File: config.mk
export PLATFORM = asap7
export DESIGN_NAME = e15_core_param_flat
export DESIGN_NICKNAME = d
export VERILOG_FILES = /design/src/rtl/e15_core_param_if.sv /design/src/rtl/e15_core_param.sv /design/src/flat_wrapper.sv
export SDC_FILE = /design/constraint.sdc
export NUM_CORES = 1
export LEC_CHECK = 0
export BUFFER_PORTS_ARGS = -buffer_cell BUFx2_ASAP7_75t_R
export CAP_MARGIN = 10
export CORE_ASPECT_RATIO = 0.8
export CORE_UTILIZATION = 40
export CORNER = BC
export CTS_CLUSTER_SIZE = 20
export DETAILED_ROUTE_END_ITERATION = 8
export GPL_ROUTABILITY_DRIVEN = 0
export PLACE_DENSITY_LB_ADDON = 0.12
export SETUP_SLACK_MARGIN = 15.0
export SYNTH_ARGS = -nofsm -noshare
export SYNTH_HDL_FRONTEND = slang
export SYNTH_SLANG_ARGS = --single-unit
File: constraint.sdc
# times in ps, capacitances in fF
create_clock -name clk -period 500 [get_ports clk]
set_input_delay 25 -clock clk [delete_from_list [all_inputs] [get_ports clk]]
set_output_delay 25 -clock clk [all_outputs]
set_load 10 [all_outputs]
File: src/rtl/e15_core_param_if.sv
// e15_core_param_if: fetch, observation and debug signals of the E15 core.
// master = program source / observer, slave = core.
interface e15_core_param_if #(
    parameter int DATA_W = 8,
    parameter int NREG   = 4,
    parameter int PC_W   = 8
);
    localparam int RSEL_W = $clog2(NREG);
    localparam int IW     = 4 + 2*RSEL_W + DATA_W;

    logic              instr_valid;
    logic [IW-1:0]     instr;
    logic [PC_W-1:0]   pc;
    logic              halted;
    logic              reg_we;
    logic [DATA_W-1:0] dst_bus;
    logic              flag_z;
    logic              flag_c;
    logic [RSEL_W-1:0] dbg_sel;
    logic [DATA_W-1:0] dbg_data;

    modport master (
        output instr_valid, instr, dbg_sel,
        input  pc, halted, reg_we, dst_bus, flag_z, flag_c, dbg_data
    );

    modport slave (
        input  instr_valid, instr, dbg_sel,
        output pc, halted, reg_we, dst_bus, flag_z, flag_c, dbg_data
    );
endinterface

File: src/rtl/e15_core_param.sv
// e15_core_param: parametrised single-cycle E15 core with external fetch,
// Z/C flags, conditional branches, HALT and a debug register-read port.
// Optional macro E15_SELF_LOOP_HALT_EN: a taken jump to its own pc halts.
module e15_core_param #(
    parameter int DATA_W = 8,
    parameter int NREG   = 4,
    parameter int PC_W   = 8
) (
    input  logic            clk,
    input  logic            rst,
    e15_core_param_if.slave bus
);
    localparam int RSEL_W = $clog2(NREG);
    localparam int IW     = 4 + 2*RSEL_W + DATA_W;

    typedef enum logic {S_RUN, S_HALT} state_t;

    state_t            r_state;
    logic              r_halted;
    logic [PC_W-1:0]   r_pc;
    logic              r_z;
    logic              r_c;
    logic [DATA_W-1:0] r_regs [NREG];

    logic [3:0]        w_op;
    logic [RSEL_W-1:0] w_dst;
    logic [RSEL_W-1:0] w_src;
    logic [DATA_W-1:0] w_imm;
    logic [DATA_W-1:0] w_d;
    logic [DATA_W-1:0] w_s;
    logic [DATA_W:0]   w_sum;
    logic [DATA_W:0]   w_diff;
    logic [DATA_W-1:0] w_res;
    logic              w_cout;
    logic              w_wr;
    logic              w_fupd;
    logic              w_jtake;
    logic              w_exec;
    logic              w_self;
    logic              w_halt;
    logic [PC_W-1:0]   w_target;

    // Field split: {opcode, dst, src, imm}, MSB first.
    assign w_op     = bus.instr[IW-1 -: 4];
    assign w_dst    = bus.instr[IW-5 -: RSEL_W];
    assign w_src    = bus.instr[IW-5-RSEL_W -: RSEL_W];
    assign w_imm    = bus.instr[DATA_W-1:0];
    assign w_d      = r_regs[w_dst];
    assign w_s      = r_regs[w_src];
    // Size cast truncates or zero-extends the immediate to the pc width.
    assign w_target = PC_W'(w_imm);

    // One extra bit on both adders captures carry-out / borrow.
    assign w_sum  = {1'b0, w_d} + {1'b0, (w_op == 4'd3) ? w_imm : w_s};
    assign w_diff = {1'b0, w_d} - {1'b0, w_s};

    // Decode: result, carry, write/flag enables and branch decision.
    always_comb begin
        w_res   = '0;
        w_cout  = 1'b0;
        w_wr    = 1'b0;
        w_fupd  = 1'b0;
        w_jtake = 1'b0;
        case (w_op)
            4'd0:  begin w_res = w_s;   w_wr = 1'b1; end
            4'd1:  begin w_res = w_imm; w_wr = 1'b1; end
            4'd2, 4'd3: begin
                w_res = w_sum[DATA_W-1:0]; w_cout = w_sum[DATA_W];
                w_wr = 1'b1; w_fupd = 1'b1;
            end
            4'd4: begin
                w_res = w_diff[DATA_W-1:0]; w_cout = w_diff[DATA_W];
                w_wr = 1'b1; w_fupd = 1'b1;
            end
            4'd5:  begin w_res = w_d & w_s; w_wr = 1'b1; w_fupd = 1'b1; end
            4'd6:  begin w_res = w_d | w_s; w_wr = 1'b1; w_fupd = 1'b1; end
            4'd7:  begin w_res = w_d ^ w_s; w_wr = 1'b1; w_fupd = 1'b1; end
            4'd8:  begin w_res = ~w_s;      w_wr = 1'b1; w_fupd = 1'b1; end
            4'd9: begin
                w_res = {w_d[DATA_W-2:0], 1'b0}; w_cout = w_d[DATA_W-1];
                w_wr = 1'b1; w_fupd = 1'b1;
            end
            4'd10: begin
                w_res = {1'b0, w_d[DATA_W-1:1]}; w_cout = w_d[0];
                w_wr = 1'b1; w_fupd = 1'b1;
            end
            4'd11: w_jtake = 1'b1;
            4'd12: w_jtake = r_z;
            4'd13: w_jtake = ~r_z;
            4'd14: w_jtake = r_c;
            default: ;
        endcase
    end

    assign w_exec = (r_state == S_RUN) && bus.instr_valid;

`ifdef E15_SELF_LOOP_HALT_EN
    assign w_self = w_jtake && (w_target == r_pc);
`else
    assign w_self = 1'b0;
`endif

    assign w_halt = w_exec && ((w_op == 4'd15) || w_self);

    // Core state: run/halt FSM, pc, flags and register file.
    always_ff @(posedge clk or posedge rst) begin
        if (rst) begin
            r_state  <= S_RUN;
            r_halted <= 1'b0;
            r_pc     <= '0;
            r_z      <= 1'b0;
            r_c      <= 1'b0;
            for (int k = 0; k < NREG; k++) r_regs[k] <= '0;
        end else if (w_exec) begin
            if (w_halt) begin
                // pc stays on the halting instruction.
                r_state  <= S_HALT;
                r_halted <= 1'b1;
            end else begin
                if (w_wr) r_regs[w_dst] <= w_res;
                if (w_fupd) begin
                    r_z <= (w_res == '0);
                    r_c <= w_cout;
                end
                r_pc <= w_jtake ? w_target : r_pc + PC_W'(1);
            end
        end
    end

    assign bus.pc       = r_pc;
    assign bus.halted   = r_halted;
    assign bus.flag_z   = r_z;
    assign bus.flag_c   = r_c;
    assign bus.reg_we   = w_exec && w_wr;
    assign bus.dst_bus  = (w_exec && w_wr) ? w_res : '0;
    assign bus.dbg_data = r_regs[bus.dbg_sel];
endmodule

File: src/flat_wrapper.sv
// flat-port wrapper written by rule: the top's interface ports become plain ports
module e15_core_param_flat 
#(
    parameter int DATA_W = 8,
    parameter int NREG   = 4,
    parameter int PC_W   = 8
)
  (clk, rst, bus_instr_valid, bus_instr, bus_dbg_sel, bus_pc, bus_halted, bus_reg_we, bus_dst_bus, bus_flag_z, bus_flag_c, bus_dbg_data);
  e15_core_param_if #(.DATA_W(DATA_W), .NREG(NREG), .PC_W(PC_W)) bus_i ();
  input  logic clk;
  input  logic rst;
  input wire logic [$bits(bus_i.instr_valid)-1:0] bus_instr_valid;
  input wire logic [$bits(bus_i.instr)-1:0] bus_instr;
  input wire logic [$bits(bus_i.dbg_sel)-1:0] bus_dbg_sel;
  output wire logic [$bits(bus_i.pc)-1:0] bus_pc;
  output wire logic [$bits(bus_i.halted)-1:0] bus_halted;
  output wire logic [$bits(bus_i.reg_we)-1:0] bus_reg_we;
  output wire logic [$bits(bus_i.dst_bus)-1:0] bus_dst_bus;
  output wire logic [$bits(bus_i.flag_z)-1:0] bus_flag_z;
  output wire logic [$bits(bus_i.flag_c)-1:0] bus_flag_c;
  output wire logic [$bits(bus_i.dbg_data)-1:0] bus_dbg_data;
  assign bus_i.instr_valid = bus_instr_valid;
  assign bus_i.instr = bus_instr;
  assign bus_i.dbg_sel = bus_dbg_sel;
  assign bus_pc = bus_i.pc;
  assign bus_halted = bus_i.halted;
  assign bus_reg_we = bus_i.reg_we;
  assign bus_dst_bus = bus_i.dst_bus;
  assign bus_flag_z = bus_i.flag_z;
  assign bus_flag_c = bus_i.flag_c;
  assign bus_dbg_data = bus_i.dbg_data;
  e15_core_param #(.DATA_W(DATA_W), .NREG(NREG), .PC_W(PC_W)) u_core (.clk(clk), .rst(rst), .bus(bus_i));
endmodule
==> results.yml, run 1 <==
run_status:
  status: "completed"
setup_path:
  cp.required_ps: 475
  r2r_cells: 17
  r2r-start: "u_core.r_regs[0]$_DFFE_PP0P_"
  cp-start-kind: "flip-flop"
  crit_fanout: 5
  critical-path-top-delay-family: "adder cells"
  cpPeakStageDelay_ps: 48
  crit_slowest_cell: "DFFASRHQNx1"
  cp.arrival_ps: 461
  crit_chain: "NAND2x1 > OA211x2 > OR3x1 > NAND3x1 > FAx1 > MAJx2 > MAJx2 > MAJx2 > MAJx2 > INVx2 > FAx1 > AO222x2 > AO221x1 > OR4x1 > BUFx3 > AND2x4 > BUFx6f"
  cp.buffers_inverters: 3
  startpoint: "u_core.r_regs[0]$_DFFE_PP0P_"
  path_depth: 17
  reg2reg_to: "u_core.bus.flag_z$_DFFE_PP0P_"
  setup.worst_path.class: "flip-flop to primary output"
  crit_top_cell: "MAJx2"
  r2r_slack_ps: 46
  crit_path_end_kind: "primary output"
  endpoint: "bus_dst_bus[6]"
run:
  cap_viol_max_count: 0
synthesis:
  yosysMostFrequentCell: "NAND2x1"
  syn-mean-instance-area_sq_um: 0.1210
  syn_inst: 573
  yosys_warnings: 1
  yosys-top-cells-area: "DFFASRHQNx1 (24%), NAND2x1 (9.8%), OA21x2 (7.2%)"
  synthFlopType: "DFFASRHQNx1"
  synth_area_sq_um: 69.36
  synth.top_cell.area_share: 0.2350
  yosysUniqueCellTypes: 45
  synthArstFlopShare: 1.000
  yosysSeqAreaShare: 0.2350
  synth_top_cells_by_count: "NAND2x1 (78), INVx1 (54), OA21x2 (49), AO21x1 (48), DFFASRHQNx1 (43)"
  yosysTopAreaCell: "DFFASRHQNx1"
  ys_seq_elements: 43
global_route:
  grt-ovfl-total: 0
  busiest_layer: "M2"
  grt_pass1_vias: 5231
  grt_pass1_wl_um: 2899
  grt_max_degree: 44
  use_m3: 0.1887
  track_usage: 0.09987
  globalRoutem4Util: 0.03391
  gr-usage-m2: 0.2496
placed_design:
  io_buffers: 48
  dpl-instance-area_sq_um: 75.01
  pre_cts_slack_ps: 36.07
  dp_hpwl_um: 1436
die:
  die_w_um: 16.72
  core_area_sq_um: 170.5
  ioPinCount: 49
  placement_rows: 43
  dieArea_sq_um: 230.4
  start_util: 0.4067
  die_y_um: 13.78
sta:
  rsz0062_at_grt: "true"
  setup_viol_count_final: 0
  layout_min_cycle_time_ps: 486.4
  tightestPinTransition_ps: 121.2
  skew_ps: 2.530
  drv_slew: 0
  setup_ws_ps: 13.64
  final_hold_viol_count: 0
  relSlewSlack: 0.6212
  fin_setup_tns_ps: 0
  final.period_utilization: 0.9727
  fmax_mhz: 2056
min_path:
  min_path_type: "primary input to async pin"
clock_tree:
  cts-root-buf: "BUFx4"
  clk_latency_ps: 44
  cts_buffers: 5
  cts_tree: "built"
  clk_path_buf_depth: 2
  clock_sinks: 43
  htree_levels: 2
  clk_pin_slew_ps: 22
finish:
  n_antenna_cell: 0
  fin_area_sq_um: 77.41
  area_growth_pct: 11.60
  fillers: 938
  layout-drive-gt1-share: 0.4154
  num-nets-final: 688
power_and_ir_drop:
  vdd_ir_drop_max_mv: 3.509
  p_per_area_nw_per_um2: 14930
  p_sw_uw: 520.9
  leakagePower_nw: 44.71
  p_sw_frac: 0.4508
  seq_power_share: 0.253
  p_clk_frac: 0.061
  intPower_uw: 634.5
  pwr-share-comb: 0.686
routing:
  routed_via_density: 8.074
  vias: 6039
  routed_wirelength_um: 1936
  drc: 0
  wl_per_cell_um: 2.588
  first_iter_violations: 154
  final_antenna_net_count: 0
  dr.pass1.iters: 4
per-stage QoR:
step	util	power [mW]	instances	hold WS [ps]
floorplan	-	0.9565	615	27.96
global placement	0.4399	1.046	724	38.62
detailed placement	0.4399	1.045	724	38.32
CTS	0.4490	1.138	740	5.253
global route	0.4539	1.194	748	1.230
finish	0.4539	1.155	748	1.472
power groups by stage:
stage          clock network (mW)  registers, mW  logic (mW)
2_1_floorplan                   0          0.293       0.663
6_report                   0.0707          0.292       0.792
3_3_place_gp                    0          0.304       0.742
3_5_place_dp                    0          0.303       0.742
5_1_grt                    0.0765          0.297       0.821
4_1_cts                    0.0729          0.293       0.772
cell usage in the layout, fill, tap and decap left out, types with 6 or more instances in the layout:
| cell | n |
|---|---|
| AO21x1 | 47 |
| DFFASRHQNx1 | 43 |
| AO221x1 | 10 |
| INVx2 | 6 |
| AO22x1 | 12 |
| BUFx3 | 27 |
| XNOR2x2 | 15 |
| NOR2x1 | 19 |
| AND3x1 | 20 |
| AND2x2 | 30 |
| MAJx2 | 12 |
| TIEHIx1 | 43 |
| BUFx2 | 47 |
| OA211x2 | 37 |
| AO32x1 | 12 |
| OR2x2 | 15 |
| OR3x1 | 22 |
| NAND2x1 | 77 |
| AO211x2 | 8 |
| INVx1 | 53 |
| OA21x2 | 49 |
repair_timing:
action | CTS | global route
setup buffers | 9 | 8
pin swaps | 0 | 10
hold buffers | 1 | 0
setup endpoints to repair | 2 | 2
hold endpoints to repair | 1 | 0
resized for setup | 3 | 5
flip-flops by register name, indices dropped and copies added (netlist names):
name / count
u_core.bus.pc: 8
u_core.r_regs: 32
u_core.bus.flag_z: 1
u_core.bus.flag_c: 1
u_core.bus.halted: 1
area by class of cell:
class	instances	area, sq um	share of cell area
well taps	86	2.508	0.03240
clock inverters	1	0.08748	0.001130
flip-flops and latches	43	16.30	0.2106
tie cells	43	1.881	0.02430
repair buffers	75	5.934	0.07666
multi-input cells	436	47.52	0.6139
inverters	59	2.668	0.03447
clock buffers	5	0.5103	0.006593
kinds of logic after synthesis:
kind of cell	share of synthesized area
DFF	0.2350
AOI/OAI and AO/OA	0.3393
and+or+nand+nor	0.2556
other	0.0006306
xor gates and xnor gates	0.05382
adders and majority gates	0.03448
buffers and inverters	0.08114
worst min-delay path, stage by stage:
cell,delay (ps)
BUFx2,10
INVx1,5
BUFx3,36
worst min-delay path by stage:
stage,slack (ps),to,cells past startpoint,startpoint
2_1_floorplan,28,u_core.bus.halted$_DFFE_PP0P_,1,bus_instr_valid
3_3_place_gp,39,u_core.bus.flag_c$_DFFE_PP0P_,1,u_core.bus.flag_c$_DFFE_PP0P_
3_5_place_dp,38,u_core.bus.flag_c$_DFFE_PP0P_,1,u_core.bus.flag_c$_DFFE_PP0P_
4_1_cts,5,u_core.bus.halted$_DFFE_PP0P_,3,bus_instr_valid
5_1_grt,1,u_core.bus.pc[4]$_DFFE_PP0P_,3,rst
6_report,1,u_core.bus.pc[4]$_DFFE_PP0P_,3,rst
metal layers:
| layer | wire length [um] | vias to the layer above |
|---|---|---|
| M1 | - | 2149 |
| M2 | 781 | 3357 |
| M3 | 891 | 488 |
| M4 | 233 | 45 |
| M5 | 30 | 0 |
| M6 | 0 | 0 |
| M7 | 0 | - |
Power figures use the tool's default switching activity.
==> run 2, diff against run 1 <==
PLACE_DENSITY_LB_ADDON = 0.05   (was 0.12)
==> results.yml, run 2 (synthesized netlist as in run 1, its figures left out) <==
run_status:
  status: "completed"
setup_path:
  crit_fanout: 3
  cp.required_ps: 475
  cp-start-kind: "flip-flop"
  cp.arrival_ps: 457
  crit_path_end_kind: "primary output"
  setup.worst_path.class: "flip-flop to primary output"
finish:
  largest_reg_flops: 32
  most-common-layout-cells: "NAND2x1 (77), INVx1 (53), OA21x2 (49)"
  num-nets-final: 691
  fillers: 917
  area_growth_pct: 12.53
  layout_commonest_cell: "NAND2x1"
  top_register: "u_core.r_regs"
  n_antenna_cell: 0
  stdcell_count: 753
  layout-drive-gt1-share: 0.4198
sta:
  setup_viol_count_final: 0
  layout_min_cycle_time_ps: 482.3
  tightestPinTransition_ps: 118.3
  fmax_mhz: 2073
  rsz0062_at_grt: "true"
  relSlewSlack: 0.6303
  fin_setup_tns_ps: 0
  skew_ps: 3.211
  final_hold_viol_count: 0
  drv_slew: 0
  final.period_utilization: 0.9647
die:
  dieArea_sq_um: 230.4
  placement_rows: 43
  start_util: 0.4067
  core_area_sq_um: 170.5
  die_y_um: 13.78
  ioPinCount: 49
  die_w_um: 16.72
placed_design:
  dp_hpwl_um: 1510
  dp_cells: 727
  io_buffers: 48
clock_tree:
  clk_pin_slew_ps: 23
  clk_latency_ps: 46
  cts-root-buf: "BUFx4"
  cts_tree: "built"
  htree_levels: 2
  clock_sinks: 43
  clk_path_buf_depth: 2
  cts_buffers: 5
min_path:
  min_path_type: "primary input to async pin"
routing:
  final_antenna_net_count: 0
  first_iter_violations: 207
  routed_via_density: 8.057
  wl_per_cell_um: 2.692
  drc: 0
  vias: 6067
  dr.pass1.iters: 4
  routed_wirelength_um: 2027
power_and_ir_drop:
  vdd_ir_drop_max_mv: 3.358
  leakagePower_nw: 45.00
  p_per_area_nw_per_um2: 15020
run:
  cap_viol_max_count: 0
global_route:
  track_usage: 0.1043
  grt-ovfl-total: 0
  grt_pass1_wl_um: 3002
  grt_max_degree: 44
  grt_pass1_vias: 5298
==> run 2: layout make-up <==
type	instances	area [sq um]	area share
Clock inverter	3	0.4957	0.006352
Timing Repair Buffer	78	6.226	0.07977
Clock buffer	5	0.5103	0.006538
Tap cell	86	2.508	0.03213
Tie cell	43	1.881	0.02410
Multi-Input combinational cell	436	47.46	0.6081
Inverter	59	2.668	0.03419
Sequential cell	43	16.30	0.2089
==> run 2: where the power goes <==
part,switching [mW],internal [mW]
Combinational,0.406,0.390
Sequential,0.0754,0.220
Clock,0.0529,0.0289
==> run 2: final timing paths <==
kind                                                from                       endpoint  slack (ps)  depth (start not counted)
max                        u_core.r_regs[16]$_DFFE_PP0P_                 bus_dst_bus[6]          18                         16
min                                                  rst  u_core.r_regs[29]$_DFFE_PP0P_           1                          3
max reg2reg                u_core.r_regs[16]$_DFFE_PP0P_  u_core.bus.flag_z$_DFFE_PP0P_          49                         16
min reg2reg                u_core.bus.flag_c$_DFFE_PP0P_  u_core.bus.flag_c$_DFFE_PP0P_          39                          1
max in group asynchronous                            rst  u_core.r_regs[11]$_DFFE_PP0P_         463                          3
min in group clk                         bus_instr_valid  u_core.bus.halted$_DFFE_PP0P_           6                          3
==> run 2: critical path: stages, from the launching register on <==
cell	delay (ps)
DFFASRHQNx1	51
AND2x2	20
AO21x1	20
OA221x2	34
FAx1	24
MAJx2	24
MAJx2	19
MAJx2	18
MAJx2	17
INVx1	9
FAx1	38
AO222x2	34
AO221x1	22
OR4x1	29
BUFx3	16
AND2x2	15
BUFx6f	16
==> run 2: stage by stage <==
step	worst slack [ps]	power (mW)	hold WS (ps)	utilization	instance area, sq um
3_3_place_gp	35.36	1.049	39.14	0.4414	75.28
6_report	17.66	1.173	0.9817	0.4577	78.05
5_1_grt	5.456	1.209	4.012	0.4577	78.05
4_1_cts	17.29	1.164	3.534	0.4560	77.76
3_5_place_dp	29.38	1.051	38.94	0.4414	75.28
2_1_floorplan	42.36	0.9565	27.96	-	71.19
==> run 2: routing by layer <==
metal / track usage / routed length [um]
M2: 0.2617 / 819
M3: 0.1891 / 904
M4: 0.03866 / 256
M5: 0.02182 / 46
M6: 0 / 0
M7: 0 / 0
==> run 2: timing repair <==
action / in CTS / in global routing
setup endpoints to repair: 2 / 2
hold endpoints to repair: 1 / 0
setup buffers: 14 / 3
hold buffers: 1 / 0
resized for setup: 7 / 1
pin swaps: 6 / 1
==> run 3, diff against run 2 <==
CORE_ASPECT_RATIO = default   (was 0.8)
PLACE_DENSITY_LB_ADDON = 0.15   (was 0.05)
==> results.yml, run 3 (synthesized netlist as in run 1, its figures left out) <==
power_and_ir_drop:
  p_clk_frac: 0.068
  p_sw_frac: 0.4545
  totalPowerFinal_mw: 1.153
  vdd_ir_drop_max_mv: 2.599
  leakagePower_nw: 44.59
  intPower_uw: 629.2
  p_sw_uw: 524.2
  seq_power_share: 0.255
  p_per_area_nw_per_um2: 14880
  pwr-share-comb: 0.677
clock_tree:
  clock_sinks: 43
  clk_path_buf_depth: 2
  cts_tree: "built"
  clk_pin_slew_ps: 25
  htree_levels: 2
  clk_latency_ps: 47
  cts-root-buf: "BUFx4"
  cts_buffers: 5
finish:
  area_growth_pct: 11.79
  largest_reg_flops: 32
  most-common-layout-cells: "NAND2x1 (77), INVx1 (53), OA21x2 (49)"
  layout_commonest_cell: "NAND2x1"
  n_antenna_cell: 0
  multi_input_area_sq_um: 47.52
  num-nets-final: 684
  top_register: "u_core.r_regs"
  stdcell_count: 756
  regArea_sq_um: 16.30
  layout-drive-gt1-share: 0.4136
  fillers: 947
placed_design:
  dp_hpwl_um: 1417
  pre_cts_slack_ps: 31.91
  dp_cells: 735
  io_buffers: 48
sta:
  tightestPinTransition_ps: 119.2
  final_hold_viol_count: 0
  layout_min_cycle_time_ps: 483.0
  drv_slew: 0
  skew_ps: 4.952
  timing.hold.ws_ps: 4.531
  setup_ws_ps: 16.95
  rsz0062_at_grt: "true"
  setup_viol_count_final: 0
  final.period_utilization: 0.9661
  fin_setup_tns_ps: 0
  relSlewSlack: 0.6274
  fmax_mhz: 2070
routing:
  drc: 0
  routed_via_density: 7.811
  wl_per_cell_um: 2.470
  routed_wirelength_um: 1867
  first_iter_violations: 143
  dr.pass1.iters: 4
  vias: 5905
  final_antenna_net_count: 0
run:
  cap_viol_max_count: 0
setup_path:
  crit_fanout: 5
  endpoint: "bus_dst_bus[6]"
  r2r_cells: 17
  reg2reg_to: "u_core.bus.flag_z$_DFFE_PP0P_"
  r2r-start: "u_core.r_regs[16]$_DFFE_PP0P_"
  crit_top_cell: "MAJx2"
  cp.arrival_ps: 458
  crit_chain: "INVx1 > OA211x2 > OR3x1 > NAND3x1 > FAx1 > MAJx2 > MAJx2 > MAJx2 > MAJx2 > INVx2 > FAx1 > AO222x2 > AO221x1 > OR4x1 > BUFx3 > AND2x4 > BUFx6f"
  crit_slowest_cell: "DFFASRHQNx1"
  critical-path-top-delay-family: "adder cells"
  r2r_slack_ps: 50
  crit_path_end_kind: "primary output"
  cp.buffers_inverters: 4
  cpPeakStageDelay_ps: 48
  cp.required_ps: 475
  cp-start-kind: "flip-flop"
  startpoint: "u_core.r_regs[16]$_DFFE_PP0P_"
  setup.worst_path.class: "flip-flop to primary output"
  path_depth: 17
global_route:
  grt_max_degree: 44
  grt_pass1_vias: 5269
  grt-ovfl-total: 0
  grt_pass1_wl_um: 2834
  track_usage: 0.09764
die:
  ioPinCount: 49
  die_y_um: 15.17
  core_area_sq_um: 170.1
  die_w_um: 15.17
  dieArea_sq_um: 230.0
  start_util: 0.4078
  placement_rows: 48
min_path:
  min_path_type: "primary input to async pin"
run_status:
  status: "completed"
run 3: changes by cell type in the layout (fill, tap and decap cells not counted), sizes merged:
cell | previous run | this run
CKINVDC | 1 | 0
INV | 61 | 62
BUF | 83 | 76
run 3: cell type report:
class,count,area share
multi-input combinational,436,0.6128
sequential,43,0.2102
timing repair buffer,71,0.07202
tap,96,0.03610
inverter,59,0.03441
tie,43,0.02426
clock buffer,5,0.006581
clock inverter,3,0.003573
run 3: worst reg2reg max path, stage by stage, from the launching register on:
cell         delay (ps)
DFFASRHQNx1          48
INVx1                10
OA211x2              27
OR3x1                26
NAND3x1              17
FAx1                 21
MAJx2                25
MAJx2                25
MAJx2                22
MAJx2                21
INVx2                 7
FAx1                 27
AO222x2              32
AO221x1              22
OR4x1                31
OR4x1                28
OR5x1                35
OAI22x1              12
run 3: how the worst min path moves through the flow:
stage / start / cells after the start / end
after detailed placement: u_core.bus.flag_c$_DFFE_PP0P_ / 1 / u_core.bus.flag_c$_DFFE_PP0P_
after global placement: u_core.bus.flag_c$_DFFE_PP0P_ / 1 / u_core.bus.flag_c$_DFFE_PP0P_
after global routing: bus_instr_valid / 3 / u_core.bus.halted$_DFFE_PP0P_
final: rst / 3 / u_core.r_regs[29]$_DFFE_PP0P_
after floorplan: bus_instr_valid / 1 / u_core.bus.halted$_DFFE_PP0P_
after CTS: bus_instr_valid / 3 / u_core.bus.halted$_DFFE_PP0P_
run 3: per-layer routing:
| metal | track usage | vias up | wire [um] |
|---|---|---|---|
| M5 | 0.01777 | 0 | 41 |
| M3 | 0.1992 | 366 | 920 |
| M1 | - | 2141 | - |
| M4 | 0.02553 | 53 | 168 |
| M7 | 0 | - | 0 |
| M2 | 0.2305 | 3345 | 737 |
| M6 | 0 | 0 | 0 |
run 3: timing repair:
action	in CTS	in global routing
endpoints found under the hold margin	1	0
resized for setup	3	5
setup endpoints to repair	2	2
setup buffers	11	1
hold buffers	1	0
pin swaps	2	8
run 3: power groups by stage:
stage	combinational, mW	sequential, mW	clock, mW
floorplan	0.663	0.293	0
global placement	0.740	0.303	0
detailed placement	0.742	0.304	0
CTS	0.774	0.294	0.0801
global route	0.807	0.298	0.0840
finish	0.781	0.294	0.0787
run 3: metrics by stage:
step	util	instance area, sq um
3_5_place_dp	0.4433	75.39
4_1_cts	0.4546	77.32
6_report	0.4559	77.54
3_3_place_gp	0.4433	75.39
5_1_grt	0.4559	77.54
2_1_floorplan	-	71.19
